`src/rtl/rtc_bus_sequencer_if.sv`:
```
// Request/response handshake plus RTC strobe and AD-bus signals for the bus sequencer.
interface rtc_bus_sequencer_if #(
  parameter int DATA_W = 8
);
  logic              req_valid;
  logic              req_ready;
  logic              req_rw;
  logic [DATA_W-1:0] req_addr;
  logic [DATA_W-1:0] req_wdata;
  logic              mode_rd;
  logic              cs_n;
  logic              rd_n;
  logic              wr_n;
  logic              ad_n;
  logic [DATA_W-1:0] bus_out;
  logic              bus_oe;
  logic [DATA_W-1:0] bus_in;
  logic [DATA_W-1:0] rdata;
  logic              done;
  logic              err_timeout;

  modport slave (
    input  req_valid, req_rw, req_addr, req_wdata, cs_n, rd_n, wr_n, ad_n, bus_in,
    output req_ready, mode_rd, bus_out, bus_oe, rdata, done, err_timeout
  );

  modport master (
    output req_valid, req_rw, req_addr, req_wdata, cs_n, rd_n, wr_n, ad_n, bus_in,
    input  req_ready, mode_rd, bus_out, bus_oe, rdata, done, err_timeout
  );
endinterface

```
`src/rtl/rtc_bus_sequencer.sv`:
```
// Drives/samples the RTC multiplexed AD bus in step with the strobe generator's
// CS/RD/WR/AD frames, one single-byte read or write per request.
module rtc_bus_sequencer #(
  parameter int DATA_W  = 8,
  parameter int TIMEOUT = 96
) (
  input  logic                clk,
  input  logic                reset,
  rtc_bus_sequencer_if.slave  bus
);
  localparam int CNT_W = $clog2(TIMEOUT + 1);

  typedef enum logic [2:0] {
    S_IDLE, S_SYNC, S_WAIT_ADDR, S_ADDR, S_WAIT_DATA, S_DATA
  } state_e;

  state_e            state_q, state_d;
  logic [CNT_W-1:0]  cnt_q, cnt_d;
  logic [DATA_W-1:0] addr_q, addr_d;
  logic [DATA_W-1:0] wdata_q, wdata_d;
  logic [DATA_W-1:0] rdata_q, rdata_d;
  logic [DATA_W-1:0] bin_q;
  logic              mode_q, mode_d;
  logic              cs_q, rd_q;

  logic              ready, oe, done, err;
  logic [DATA_W-1:0] out;
  logic              cs_fall, cs_rise, rd_rise, waiting, timeout;

  assign cs_fall = cs_q & ~bus.cs_n;
  assign cs_rise = ~cs_q & bus.cs_n;
  assign rd_rise = ~rd_q & bus.rd_n;
  assign waiting = (state_q == S_SYNC) || (state_q == S_WAIT_ADDR) || (state_q == S_WAIT_DATA);
  assign timeout = waiting && (cnt_q == CNT_W'(TIMEOUT - 1));

  always_ff @(posedge clk) begin
    if (!reset) begin
      state_q <= S_IDLE;
      cnt_q   <= '0;
      addr_q  <= '0;
      wdata_q <= '0;
      rdata_q <= '0;
      mode_q  <= 1'b0;
      bin_q   <= '0;
      cs_q    <= 1'b1;
      rd_q    <= 1'b1;
    end else begin
      state_q <= state_d;
      cnt_q   <= cnt_d;
      addr_q  <= addr_d;
      wdata_q <= wdata_d;
      rdata_q <= rdata_d;
      mode_q  <= mode_d;
      bin_q   <= bus.bus_in;
      cs_q    <= bus.cs_n;
      rd_q    <= bus.rd_n;
    end
  end

  always_comb begin
    state_d = state_q;
    cnt_d   = waiting ? cnt_q + CNT_W'(1) : cnt_q;
    addr_d  = addr_q;
    wdata_d = wdata_q;
    rdata_d = rdata_q;
    mode_d  = mode_q;
    ready   = 1'b0;
    oe      = 1'b0;
    out     = '0;
    done    = 1'b0;
    err     = 1'b0;
    case (state_q)
      S_IDLE: begin
        ready = 1'b1;
        if (bus.req_valid) begin
          addr_d  = bus.req_addr;
          wdata_d = bus.req_wdata;
          mode_d  = bus.req_rw;
          cnt_d   = '0;
          state_d = S_SYNC;
        end
      end
      // Only a fully quiet bus counts as a frame boundary, so a frame in flight is skipped.
      S_SYNC: begin
        if (timeout) begin
          err     = 1'b1;
          state_d = S_IDLE;
        end else if (bus.cs_n && bus.rd_n && bus.wr_n) begin
          state_d = S_WAIT_ADDR;
        end
      end
      S_WAIT_ADDR: begin
        if (cs_fall && !bus.ad_n) begin
          oe      = 1'b1;
          out     = addr_q;
          state_d = S_ADDR;
        end else if (timeout) begin
          err     = 1'b1;
          state_d = S_IDLE;
        end
      end
      S_ADDR: begin
        if (!bus.cs_n && !bus.ad_n) begin
          oe  = 1'b1;
          out = addr_q;
        end
        if (cs_rise) state_d = S_WAIT_DATA;
      end
      S_WAIT_DATA: begin
        if (cs_fall && bus.ad_n) begin
          oe      = ~mode_q;
          out     = mode_q ? '0 : wdata_q;
          state_d = S_DATA;
        end else if (timeout) begin
          err     = 1'b1;
          state_d = S_IDLE;
        end
      end
      S_DATA: begin
        if (!mode_q && !bus.cs_n) begin
          oe  = 1'b1;
          out = wdata_q;
        end
        // bin_q still holds the last bus value seen while rd_n was low.
        if (mode_q && rd_rise) rdata_d = bin_q;
        if (cs_rise) begin
          done    = 1'b1;
          state_d = S_IDLE;
        end
      end
      default: state_d = S_IDLE;
    endcase
  end

  assign bus.req_ready   = ready & reset;
  assign bus.bus_oe      = oe & reset;
  assign bus.bus_out     = reset ? out : '0;
  assign bus.done        = done & reset;
  assign bus.err_timeout = err & reset;
  assign bus.mode_rd     = mode_q;
  assign bus.rdata       = rdata_q;
endmodule

```
`src/flat_wrapper.sv`:
```
// flat-port wrapper written by rule: the top's interface ports become plain ports
module rtc_bus_sequencer_flat 
#(
  parameter int DATA_W  = 8,
  parameter int TIMEOUT = 96
)
  (clk, reset, bus_req_valid, bus_req_rw, bus_req_addr, bus_req_wdata, bus_cs_n, bus_rd_n, bus_wr_n, bus_ad_n, bus_bus_in, bus_req_ready, bus_mode_rd, bus_bus_out, bus_bus_oe, bus_rdata, bus_done, bus_err_timeout);
  rtc_bus_sequencer_if #(.DATA_W(DATA_W)) bus_i ();
  input  logic clk;
  input  logic reset;
  input wire logic [$bits(bus_i.req_valid)-1:0] bus_req_valid;
  input wire logic [$bits(bus_i.req_rw)-1:0] bus_req_rw;
  input wire logic [$bits(bus_i.req_addr)-1:0] bus_req_addr;
  input wire logic [$bits(bus_i.req_wdata)-1:0] bus_req_wdata;
  input wire logic [$bits(bus_i.cs_n)-1:0] bus_cs_n;
  input wire logic [$bits(bus_i.rd_n)-1:0] bus_rd_n;
  input wire logic [$bits(bus_i.wr_n)-1:0] bus_wr_n;
  input wire logic [$bits(bus_i.ad_n)-1:0] bus_ad_n;
  input wire logic [$bits(bus_i.bus_in)-1:0] bus_bus_in;
  output wire logic [$bits(bus_i.req_ready)-1:0] bus_req_ready;
  output wire logic [$bits(bus_i.mode_rd)-1:0] bus_mode_rd;
  output wire logic [$bits(bus_i.bus_out)-1:0] bus_bus_out;
  output wire logic [$bits(bus_i.bus_oe)-1:0] bus_bus_oe;
  output wire logic [$bits(bus_i.rdata)-1:0] bus_rdata;
  output wire logic [$bits(bus_i.done)-1:0] bus_done;
  output wire logic [$bits(bus_i.err_timeout)-1:0] bus_err_timeout;
  assign bus_i.req_valid = bus_req_valid;
  assign bus_i.req_rw = bus_req_rw;
  assign bus_i.req_addr = bus_req_addr;
  assign bus_i.req_wdata = bus_req_wdata;
  assign bus_i.cs_n = bus_cs_n;
  assign bus_i.rd_n = bus_rd_n;
  assign bus_i.wr_n = bus_wr_n;
  assign bus_i.ad_n = bus_ad_n;
  assign bus_i.bus_in = bus_bus_in;
  assign bus_req_ready = bus_i.req_ready;
  assign bus_mode_rd = bus_i.mode_rd;
  assign bus_bus_out = bus_i.bus_out;
  assign bus_bus_oe = bus_i.bus_oe;
  assign bus_rdata = bus_i.rdata;
  assign bus_done = bus_i.done;
  assign bus_err_timeout = bus_i.err_timeout;
  rtc_bus_sequencer #(.DATA_W(DATA_W), .TIMEOUT(TIMEOUT)) u_core (.clk(clk), .reset(reset), .bus(bus_i));
endmodule
```
`config.mk`:
```
export PLATFORM = ihp-sg13g2
export DESIGN_NAME = rtc_bus_sequencer_flat
export DESIGN_NICKNAME = d
export VERILOG_FILES = /design/src/rtl/rtc_bus_sequencer_if.sv /design/src/rtl/rtc_bus_sequencer.sv /design/src/flat_wrapper.sv
export SDC_FILE = /design/constraint.sdc
export NUM_CORES = 1
export LEC_CHECK = 0
export ABC_CLOCK_PERIOD_IN_PS = 1600
export BUFFER_PORTS_ARGS = -buffer_cell sg13g2_buf_2
export CORE_UTILIZATION = 41
export DETAILED_ROUTE_END_ITERATION = 10
export SLEW_MARGIN = 20
export SYNTH_ARGS = -nofsm -noshare
export SYNTH_HDL_FRONTEND = slang
export SYNTH_SLANG_ARGS = --single-unit
```
`constraint.sdc`:
```
create_clock -name clk -period 1.6 [get_ports clk]
set_clock_uncertainty 0.15 [all_clocks]
set_input_delay 0.08 -clock clk [delete_from_list [all_inputs] [get_ports clk]]
set_output_delay 0.08 -clock clk [all_outputs]
set_load 0.005 [all_outputs]
```
After elaboration in Yosys (flattened, before gate mapping)
Index checks and enable logic that the tools add are counted.
- bits in registers: 45
- word-level logic and storage cells: 79
- input bits: 32
- output and inout bits: 21
- add/sub/neg operators: 1
- muxes and demuxes: 31
- equal/unequal tests: 10
- bitwise gates (word level): 11
- reduce and logical (&&, ||, !) cells: 17
- operators with widths (operator ; number):
    two-way mux 8 bit ; 6
    case mux 8 bit (4 select lines) ; 1
    two-way mux 3 bit ; 8
    two-way mux 7 bit ; 3
    case mux 3 bit (6 select lines) ; 1
    two-way mux 1 bit ; 10
    logical AND 1 bit ; 8
    adder 7 x 1 -> 7 bit (second input constant) ; 1
    bitwise AND 1 bit ; 7
    == test 7 bit (second input constant) ; 1
    == test 3 x 2 -> 1 bit (second input constant) ; 2
    == test 3 bit (second input constant) ; 2
    != test 2 x 1 -> 1 bit (second input constant) ; 2
    inverter 1 bit ; 4
    case mux 1 bit (4 select lines) ; 1
    AND reduction 2 bit ; 2
    AND reduction 4 bit ; 1
    == test 3 x 1 -> 1 bit (second input constant) ; 1
    logical NOT 1 bit ; 3
    logical NOT 3 bit ; 1
    != test 3 x 2 -> 1 bit (second input constant) ; 1
    case mux 1 bit (3 select lines) ; 1
    logical OR 1 bit ; 2
    != test 2 bit (second input constant) ; 1

Longest topological paths before layout
Gate-level depths: netlist (run 1).
- depth in word-level cells: 8
- gate-level depth with buffers: 7

Worst setup path before layout (run 1)
OpenSTA, ideal clock, no wires.
- path kind: register -> register
- start: register u_core.state_q[1]
- end: register u_core.state_q[0]
- arrival: 0.897 ns
- library setup time: 0.139 ns
- required time: 1.311 ns
- period minus slack after synthesis: 1.186 ns
- buffers on the path: 2
- setup slack: 0.414 ns
- stages on the path, launching flop included: 8
- cells stage by stage: dfrbpq_1 -> buf_16 -> xor2_1 -> a22oi_1 -> buf_4 -> nand3b_1 -> nand4_1 -> a221oi_1
- longest elaborated chain between the ends: 7
- ends and longest elaborated chain (what ; line ; source):
    from (decl) ; rtc_bus_sequencer.sv:17 ; state_e state_q, state_d;
    from (signal assigned) ; rtc_bus_sequencer.sv:48 ; state_q <= state_d;
    == test 3 x 1 -> 1 bit or == test 3 x 2 -> 1 bit (tied branches) ; rtc_bus_sequencer.sv:33, rtc_bus_sequencer.sv:72 ;
    logical OR 1 bit (2 in series) ; rtc_bus_sequencer.sv:33 ; assign waiting = (state_q == S_SYNC) || (state_q == S_WAIT_ADDR) || (state_q == S_WAIT_DATA);
    logical AND 1 bit ; rtc_bus_sequencer.sv:34 ; assign timeout = waiting && (cnt_q == CNT_W'(TIMEOUT - 1));
    two-way mux 3 bit ; -- ;
    two-way mux 3 bit (on tied branches) ; -- ;
    case mux 3 bit (6 select lines) ; rtc_bus_sequencer.sv:72 ; case (state_q)
Parallel ways exist; a longest one is shown, timed or not.
A chain may end at the register's enable or synchronous reset.

Final worst setup path (run 1)
- start: register u_core.state_q[2]
- end: output bus_bus_out[7]
- longest elaborated chain between the ends: 3
- ends and longest elaborated chain (what ; line ; source):
    == test 3 bit or == test 3 x 2 -> 1 bit (tied branches) ; rtc_bus_sequencer.sv:72 ;
    case mux 8 bit (4 select lines) (*) ; rtc_bus_sequencer.sv:72 ;
    two-way mux 8 bit (*) ; rtc_bus_sequencer.sv:137 ; assign bus.bus_out = reset ? out : '0;
    to (decl) ; flat_wrapper.sv:22 ; output wire logic [$bits(bus_i.bus_out)-1:0] bus_bus_out;
Mark *: on every way between the ends. The rest lies on a longest branch, timed or not.

==> results.toml, run 1 <==
[sta]
tightest_slew_ns = 0.207
drv_fanout = 0
timing.setup.tns_ns = 0
holdWs_ns = 0.0286
setup_viol_count_final = 0
period_minus_slack_ns = 1.47
fmax_mhz = 680
hold_viol_final = 0
timing.final.crit_share = 0.920
drv_slew = 0
setup_slack_ns = 0.129
rsz0062_at_grt = "no"
slew_headroom = 0.917

[worst_setup_path]
worstSetupEndpointType = "primary output"
crit_top_cell = "buf_2"
cp.required_ns = 1.37
r2r-end = "u_core.addr_q[7]"
critical_path.max_stage_delay_ns = 0.25
critPathMaxFanout = 7
reg2regPathDepth = 5
reg2reg_from = "u_core.state_q[1]"
slowest_stage = "dfrbpq_1"
startpoint = "u_core.state_q[2]"
worstPathCellList = "nand2b_1, nor4_2, buf_2, a22oi_1, nor2_1, buf_2"
crit_type = "register to primary output"
start_kind = "register"
regToRegSetupSlack_ns = 0.15
cp.arrival_ns = 1.24

[floorplan]
dieArea_um2 = 18300
die_w_um = 135
core-area_um2 = 9810
start_util = 0.421
fp-row-count = 26
pin_count = 53
taps = 0
dieHeight_um = 135

[clocking]
clk_root_buffer_cell = "buf_4"
insertion_delay_ns = 0.23
path_clk_slew_ns = 0.04
clockBufferDepth = 2
htreeDepth = 3
cts_made_buffers = 9
clock-sinks = 45
cts_tree = "done"

[global_route]
grt_start_max_net_pins = 9
antenna_found_initial = 0
grt-ovfl-total = 0
grt_pass1_vias = 2117
track_usage = 0.0636
grt_pass1_wl_um = 13000

[place]
pre_cts_slack_ns = 0.223
dpl.hpwl_um = 6150
port_buffers = 52
placed_area_um2 = 4880
gp_congestion = 0.480

[final_layout]
layout_commonest_cell = "buf_2"
regArea_um2 = 2210
syn_to_final_growth_pct = 35.4
multiInputGateArea_um2 = 1670
drive_gt1_frac = 0.184
fin_nets = 427
diodes = 0
final_area_um2 = 5590
final_cell_mix = "buf_2 (54), tiehi (45), dfrbpq_1 (43)"
fillers = 561

[detailed_routing]
routedWlPerCell_um = 20.3
drtIter0Drc = 126
routed_wl_um = 8040
ant_nets = 0
drtPass1Iterations = 4
via_per_inst = 5.14
drcViolationCount = 0
vias = 2036

[min_path]
holdCritPathClass = "input port to register"
worstHoldStart = "bus_wr_n"
min_to = "u_core.state_q[0]"
min_path_cells = 4

[yosys]
ys_types = 33
synthCells = 247
ys_warn_count = 1
ys_ff_latch = 45
syn_avg_cell_area_um2 = 16.7
netlist_area_um2 = 4130
ys_seq_area_frac = 0.534

[power]
pwr_density_cell_nw_per_um2 = 407
p_leak_uw = 0.289
irDropWorstVdd_uv = 3580
finalPower_uw = 2280

[flow_run]
cap_violations = 0

[run_status]
status = "complete, no violations"
## worst max-delay path: cells and delay by family (launching register included)
kind | cells | cell delay, ns
AOI/OAI and AO/OA | 1 | 0.07
and+or+nand+nor | 3 | 0.41
DFF | 1 | 0.25
buffers and inverters | 2 | 0.27
## cells by family after synthesis
family,count (synthesis),share of synthesized area
flops,45,0.534
buf+inv,26,0.0611
other cells,1,0.00176
compound gates,46,0.109
simple gates,120,0.260
mux,2,0.00922
xor+xnor,7,0.0246
## per-stage QoR
stage	instances	utilization
global placement	348	0.497
finish	396	0.570
global route	396	0.570
floorplan	291	-
CTS	392	0.566
detailed placement	348	0.497
## how the worst max path moves through the flow
stage / endpoint / slack, ns / depth (start not counted)
2_1_floorplan: u_core.state_q[0] / 0.41 / 7
3_3_place_gp: bus_bus_out[4] / 0.29 / 7
3_5_place_dp: bus_bus_out[6] / 0.22 / 7
4_1_cts: bus_bus_out[6] / 0.02 / 7
5_1_grt: bus_bus_out[7] / 0.02 / 6
6_report: bus_bus_out[7] / 0.13 / 6
## state kept, by name, summed over array words and instances (netlist names)
| signal | flops |
|---|---|
| u_core.wdata_q | 8 |
| u_core.state_q | 3 |
| u_core.bin_q | 8 |
| u_core.rd_q | 1 |
| u_core.cnt_q | 7 |
| u_core.bus.rdata | 8 |
| u_core.cs_q | 1 |
| u_core.bus.mode_rd | 1 |
| u_core.addr_q | 8 |
## routing by layer
metal / wire length (um) / vias up / track usage
Metal1: - / 1130 / -
Metal2: 4590 / 882 / 0.170
Metal3: 3330 / 24 / 0.0937
Metal5: 0 / - / 0
Metal4: 117 / 0 / 0
## cells in the mapped netlist
cell type	instances	area (um2)
a21o_1	2	25.4
a21oi_1	29	263
a221oi_1	2	29.0
a22oi_1	9	97.6
and2_1	10	90.7
and3_1	1	12.7
and4_1	2	29.0
buf_1	8	58.1
buf_16	1	45.4
buf_2	5	45.4
buf_4	2	29.0
buf_8	1	23.6
dfrbpq_1	45	2200
inv_1	8	43.5
inv_2	1	7.26
mux2_1	1	18.1
mux2_2	1	20.0
nand2_1	32	232
nand2_2	1	10.9
nand2b_1	16	145
nand3_1	20	181
nand3b_1	3	38.1
nand4_1	3	32.7
nor2_1	15	109
nor2b_1	4	36.3
nor2b_2	2	25.4
nor3_1	5	45.4
nor4_1	4	43.5
nor4_2	2	43.5
o21ai_1	4	36.3
tiehi	1	7.26
xnor2_1	6	87.1
xor2_1	1	14.5
## power breakdown
group	total (uW)	switching (uW)	internal, uW
sequential	1590	18.7	1570
combinational	221	107	114
clock	464	252	212
## timing repair
action                                 4_1_cts  5_1_grt
endpoints found under the hold margin       30        0
resized for setup                            1        5
setup buffers                                0        4
setup endpoints to repair                    6        8
pin swaps                                    0        1
hold buffers                                32        0
## area by class of cell
cell class	instances	area share
Sequential cell	45	0.395
Multi-Input combinational cell	175	0.298
Clock inverter	3	0.00292
Inverter	9	0.00908
Tie cell	45	0.0584
Clock buffer	9	0.0234
Timing Repair Buffer	110	0.213
Power figures use the tool's default switching activity.
==> run 2, diff against run 1 <==
--- a/config.mk
+++ b/config.mk
@@ -9,6 +9,7 @@
 export BUFFER_PORTS_ARGS = -buffer_cell sg13g2_buf_2
 export CORE_UTILIZATION = 41
 export DETAILED_ROUTE_END_ITERATION = 10
+export PLACE_DENSITY = 0.75
 export SLEW_MARGIN = 20
 export SYNTH_ARGS = -nofsm -noshare
 export SYNTH_HDL_FRONTEND = slang
==> run 2 against run 1 <==
Compared with the run above:
- the run now ends with hold timing unresolved
- via count increased by 2.5%
- clock power is 1% lower
- die area unchanged
- power fell by 0.24%
- setup slack better by 0.019 ns
- non-clock buffer count fell by 1
- critical endpoint is now bus_bus_out[4]
- highest routed layer unchanged
==> results.toml, run 2 (synthesized netlist as in run 1, its figures left out) <==
[min_path]
min_to = "u_core.wdata_q[3]"
holdCritPathClass = "input port to register"
worstHoldStart = "bus_req_valid"
min_path_cells = 4

[worst_setup_path]
cp.required_ns = 1.37
start_kind = "register"
crit_type = "register to primary output"
path_buf_inv = 3
critPathMaxFanout = 8
reg2reg_from = "u_core.state_q[0]"
cp.arrival_ns = 1.22
worstSetupEndpointType = "primary output"
r2r-end = "u_core.bus.rdata[3]"
critical_path.max_stage_delay_ns = 0.24
slowest_stage = "dfrbpq_2"
cp.depth = 7
regToRegSetupSlack_ns = 0.27
critPathTopFamily = "simple AND/OR/NAND/NOR gates"
worstPathCellList = "nor2b_2, inv_2, nor4_2, buf_4, a22oi_1, nor2_1, buf_2"
reg2regPathDepth = 6

[final_layout]
diodes = 0
fin_nets = 426
layout_commonest_cell = "buf_2"
multiInputGateArea_um2 = 1670
syn_to_final_growth_pct = 35.5
final_cell_mix = "buf_2 (54), tiehi (45), dfrbpq_1 (43)"
final_area_um2 = 5600
drive_gt1_frac = 0.187
regArea_um2 = 2210
fillers = 558

[clocking]
insertion_delay_ns = 0.23
clock-sinks = 45
cts_made_buffers = 9
path_clk_slew_ns = 0.05
clk_root_buffer_cell = "buf_4"
htreeDepth = 3
clockBufferDepth = 2
cts_tree = "done"

[floorplan]
dieArea_um2 = 18300
dieHeight_um = 135
die_w_um = 135
fp-row-count = 26
taps = 0
pin_count = 53
start_util = 0.421
core-area_um2 = 9810

[global_route]
track_usage = 0.0650
grt-ovfl-total = 0
antenna_found_initial = 0
grt_pass1_vias = 2152
grt_pass1_wl_um = 13200
grt_start_max_net_pins = 9

[power]
p_clk_frac = 0.202
irDropWorstVdd_uv = 3540
finalPower_uw = 2270
p_leak_uw = 0.290
p_sw_uw = 373
p_comb_frac = 0.098
intPower_uw = 1900
pwr_density_cell_nw_per_um2 = 405
p_sw_frac = 0.165
p_seq_frac = 0.700

[detailed_routing]
drtPass1Iterations = 4
drcViolationCount = 0
drtIter0Drc = 100
routedWlPerCell_um = 20.8
vias = 2087
routed_wl_um = 8230
via_per_inst = 5.28
ant_nets = 0

[sta]
hold_viol_final = 1
drv_slew = 0
period_minus_slack_ns = 1.45
timing.final.crit_share = 0.908
setup_viol_count_final = 0
tightest_slew_ns = 0.188
holdWs_ns = -0.00100
slew_headroom = 0.925
drv_fanout = 0
rsz0062_at_grt = "yes"
fmax_mhz = 688

[place]
dpl.hpwl_um = 5960
port_buffers = 52
placed_area_um2 = 4870
gp_congestion = 0.490

[flow_run]
cap_violations = 0

[run_status]
status = "complete, but fails checks"
violations = "hold timing"
## run 2: changes by cell type in the layout (fill, tap and decap cells not counted), sizes merged
| cell | previous run | this run |
|---|---|---|
| buf | 87 | 85 |
| dlygate4sd3 | 32 | 33 |
## run 2: layout make-up
| cell class | count | area share |
|---|---|---|
| Clock buffer | 9 | 0.0233 |
| Clock inverter | 3 | 0.00292 |
| Inverter | 9 | 0.00907 |
| Multi-Input combinational cell | 175 | 0.298 |
| Sequential cell | 45 | 0.394 |
| Tie cell | 45 | 0.0583 |
| Timing Repair Buffer | 109 | 0.214 |
## run 2: metal layers
layer,share of wire,wire [um],GRT usage,up-vias
Metal3,0.44,3580,0.100,40
Metal5,0,0,0,-
Metal2,0.54,4460,0.167,921
Metal4,0.022,184,0.00103,0
Metal1,-,-,-,1126
## run 2: power groups by stage
stage / logic, uW / registers, uW / clock network, uW
CTS: 217 / 1590 / 474
global route: 248 / 1590 / 517
detailed placement: 167 / 1610 / 0
global placement: 165 / 1610 / 0
floorplan: 119 / 1600 / 0
finish: 223 / 1590 / 459
## run 2: stage by stage
stage | setup slack, ns | std cells | setup TNS, ns | hold slack (ns) | util
after floorplan | 0.414 | 291 | 0 | 0.0213 | -
after global placement | 0.263 | 347 | 0 | 0.0851 | 0.497
after global routing | -0.000781 | 395 | -0.000781 | 0.00674 | 0.571
after detailed placement | 0.208 | 347 | 0 | 0.0860 | 0.497
after CTS | 0.00542 | 392 | 0 | 0.00246 | 0.567
final | 0.147 | 395 | 0 | -0.00100 | 0.571
## run 2: worst min-delay path, cell delays in order
cell	delay, ns
buf_2	0.06
nand2_2	0.08
nand2_1	0.06
a21oi_1	0.06
## run 2: worst max-delay path by stage
stage	startpoint	to	slack, ns
2_1_floorplan	u_core.state_q[1]	u_core.state_q[0]	0.41
3_3_place_gp	u_core.state_q[1]	bus_bus_out[4]	0.26
3_5_place_dp	u_core.state_q[1]	bus_bus_out[4]	0.21
4_1_cts	u_core.state_q[1]	bus_bus_out[4]	0.005
5_1_grt	u_core.state_q[1]	bus_bus_out[4]	-0.0008
6_report	u_core.state_q[1]	bus_bus_out[4]	0.15
## run 2: timing repair
item                                    4_1_cts  5_1_grt
endpoints found under the setup margin        7       10
setup buffers                                 0        3
hold buffers                                 33        0
gates resized for setup                       1        6
endpoints found under the hold margin        33        0
==> run 3, diff against run 2 <==
--- a/config.mk
+++ b/config.mk
@@ -7,9 +7,9 @@
 export LEC_CHECK = 0
 export ABC_CLOCK_PERIOD_IN_PS = 1600
 export BUFFER_PORTS_ARGS = -buffer_cell sg13g2_buf_2
-export CORE_UTILIZATION = 41
+export CORE_UTILIZATION = 45
 export DETAILED_ROUTE_END_ITERATION = 10
-export PLACE_DENSITY = 0.75
+export PLACE_DENSITY = 0.8
 export SLEW_MARGIN = 20
 export SYNTH_ARGS = -nofsm -noshare
 export SYNTH_HDL_FRONTEND = slang
==> run 3 against run 2 <==
Compared with the run above:
- the run now ends clean
- flip-flop and latch count is the same
- combinational power is essentially flat
- global-route usage grew 0.33 points
- register-to-register slack lost 0.11 ns
- non-clock buffer count grew 1
- via count shrank 0.29%
- die area shrank 6.6%
- cell count grew 0.25%
- wire length shrank 0.23%
- clock-buffer cell count is the same
- critical path type unchanged
- critical endpoint is now bus_bus_out[6]
==> results.toml, run 3 (synthesized netlist as in run 1, its figures left out) <==
[worst_setup_path]
slowest_stage = "dfrbpq_1"
start_kind = "register"
crit_top_cell = "buf_2"
r2r-end = "u_core.addr_q[2]"
crit_type = "register to primary output"
critPathMaxFanout = 8
cp.required_ns = 1.37
worstSetupEndpointType = "primary output"
regToRegSetupSlack_ns = 0.16
reg2regPathDepth = 5
cp.arrival_ns = 1.25
reg2reg_from = "u_core.state_q[2]"
worstPathCellList = "nand2b_1, nor4_2, buf_2, a22oi_1, nor2_1, buf_2"
critical_path.max_stage_delay_ns = 0.30

[detailed_routing]
ant_nets = 0
drtIter0Drc = 143
routedWlPerCell_um = 20.7
drcViolationCount = 0
via_per_inst = 5.26
routed_wl_um = 8210
vias = 2081
drtPass1Iterations = 4

[global_route]
grt_pass1_vias = 2119
grt-ovfl-total = 0
grt_start_max_net_pins = 9
grt_pass1_wl_um = 13200
antenna_found_initial = 0
track_usage = 0.0683

[final_layout]
fin_util = 0.644
fin_nets = 427
final_cell_mix = "buf_2 (55), tiehi (45), dfrbpq_1 (44)"
syn_to_final_growth_pct = 35.2
drive_gt1_frac = 0.184
layout_commonest_cell = "buf_2"
multiInputGateArea_um2 = 1670
diodes = 0
regArea_um2 = 2210
fillers = 432

[clocking]
clk_root_buffer_cell = "buf_4"
clock-sinks = 45
cts_tree = "done"
htreeDepth = 3
insertion_delay_ns = 0.22
cts_made_buffers = 9
clockBufferDepth = 2
path_clk_slew_ns = 0.05

[power]
irDropWorstVdd_uv = 2330
p_clk_frac = 0.200
p_leak_uw = 0.226
p_seq_frac = 0.701
pwr_density_cell_nw_per_um2 = 406
intPower_uw = 1900
p_comb_frac = 0.099
p_sw_frac = 0.162
p_sw_uw = 368

[flow_run]
cap_violations = 0

[floorplan]
core-area_um2 = 8670
start_util = 0.477
dieArea_um2 = 17100
taps = 0
die_w_um = 131
dieHeight_um = 131
pin_count = 53
fp-row-count = 24

[sta]
drv_fanout = 0
period_minus_slack_ns = 1.48
holdWs_ns = 0.0342
tightest_slew_ns = 0.194
setup_viol_count_final = 0
drv_slew = 0
fmax_mhz = 675
slew_headroom = 0.922
timing.final.crit_share = 0.927
hold_viol_final = 0

[min_path]
worstHoldStart = "bus_wr_n"
holdCritPathClass = "input port to register"
min_path_cells = 4
min_to = "u_core.state_q[0]"

[place]
port_buffers = 52
gp_congestion = 0.507
dpl.hpwl_um = 6370

[run_status]
status = "complete, no violations"
-- run 3: per-layer routing --
metal,track usage,routed length [um]
Metal5,0,0
Metal4,0.00164,386
Metal3,0.0919,3170
Metal2,0.194,4650
-- run 3: worst max path at each step --
stage                            startpoint           endpoint  slack (ns)  depth (start not counted)
after floorplan           u_core.state_q[1]  u_core.state_q[0]        0.41                          7
after global placement    u_core.state_q[1]  u_core.state_q[0]        0.23                          5
after detailed placement  u_core.state_q[2]  u_core.state_q[0]        0.15                          5
after CTS                 u_core.state_q[2]     bus_bus_out[3]        0.01                          6
after global routing      u_core.state_q[2]     bus_bus_out[7]      -0.002                          6
final                     u_core.state_q[2]     bus_bus_out[6]        0.12                          6
-- run 3: power groups by stage --
stage               Sequential [uW]  Combinational (uW)  Clock [uW]
detailed placement             1610                 169           0
global route                   1590                 247         509
CTS                            1590                 218         465
floorplan                      1600                 119           0
global placement               1610                 163           0
finish                         1590                 224         453
-- run 3: what timing repair did --
action | 4_1_cts | 5_1_grt
pin swaps | 1 | 2
hold buffers | 31 | 0
endpoints found under the hold margin | 28 | 0
gates cloned | 0 | 0
setup buffers | 3 | 3
resized for setup | 1 | 4
endpoints found under the setup margin | 8 | 9
-- run 3: final cells by class --
| type | count | area share |
|---|---|---|
| multi-input cells | 175 | 0.300 |
| flip-flops and latches | 45 | 0.395 |
| inverters | 9 | 0.00910 |
| clock buffers | 9 | 0.0234 |
| clock inverters | 3 | 0.00292 |
| repair buffers | 110 | 0.211 |
| tie cells | 45 | 0.0585 |
-- run 3: worst max-delay path: cells and delay by family (launching register included) --
kind | cells | cell delay, ns
buffers and inverters | 2 | 0.26
AO/OA/AOI/OAI | 1 | 0.07
flip-flops | 1 | 0.30
AND/OR/NAND/NOR | 3 | 0.40
-- run 3: per-stage QoR --
stage | TNS [ns] | total power, uW | cells | worst slack [ns] | instance area [um2]
floorplan | 0 | 1720 | 291 | 0.414 | 4450
global placement | 0 | 1770 | 347 | 0.226 | 4870
detailed placement | 0 | 1780 | 347 | 0.152 | 4870
CTS | 0 | 2270 | 393 | 0.00963 | 5550
global route | -0.00249 | 2350 | 396 | -0.00249 | 5580
finish | 0 | 2270 | 396 | 0.117 | 5580
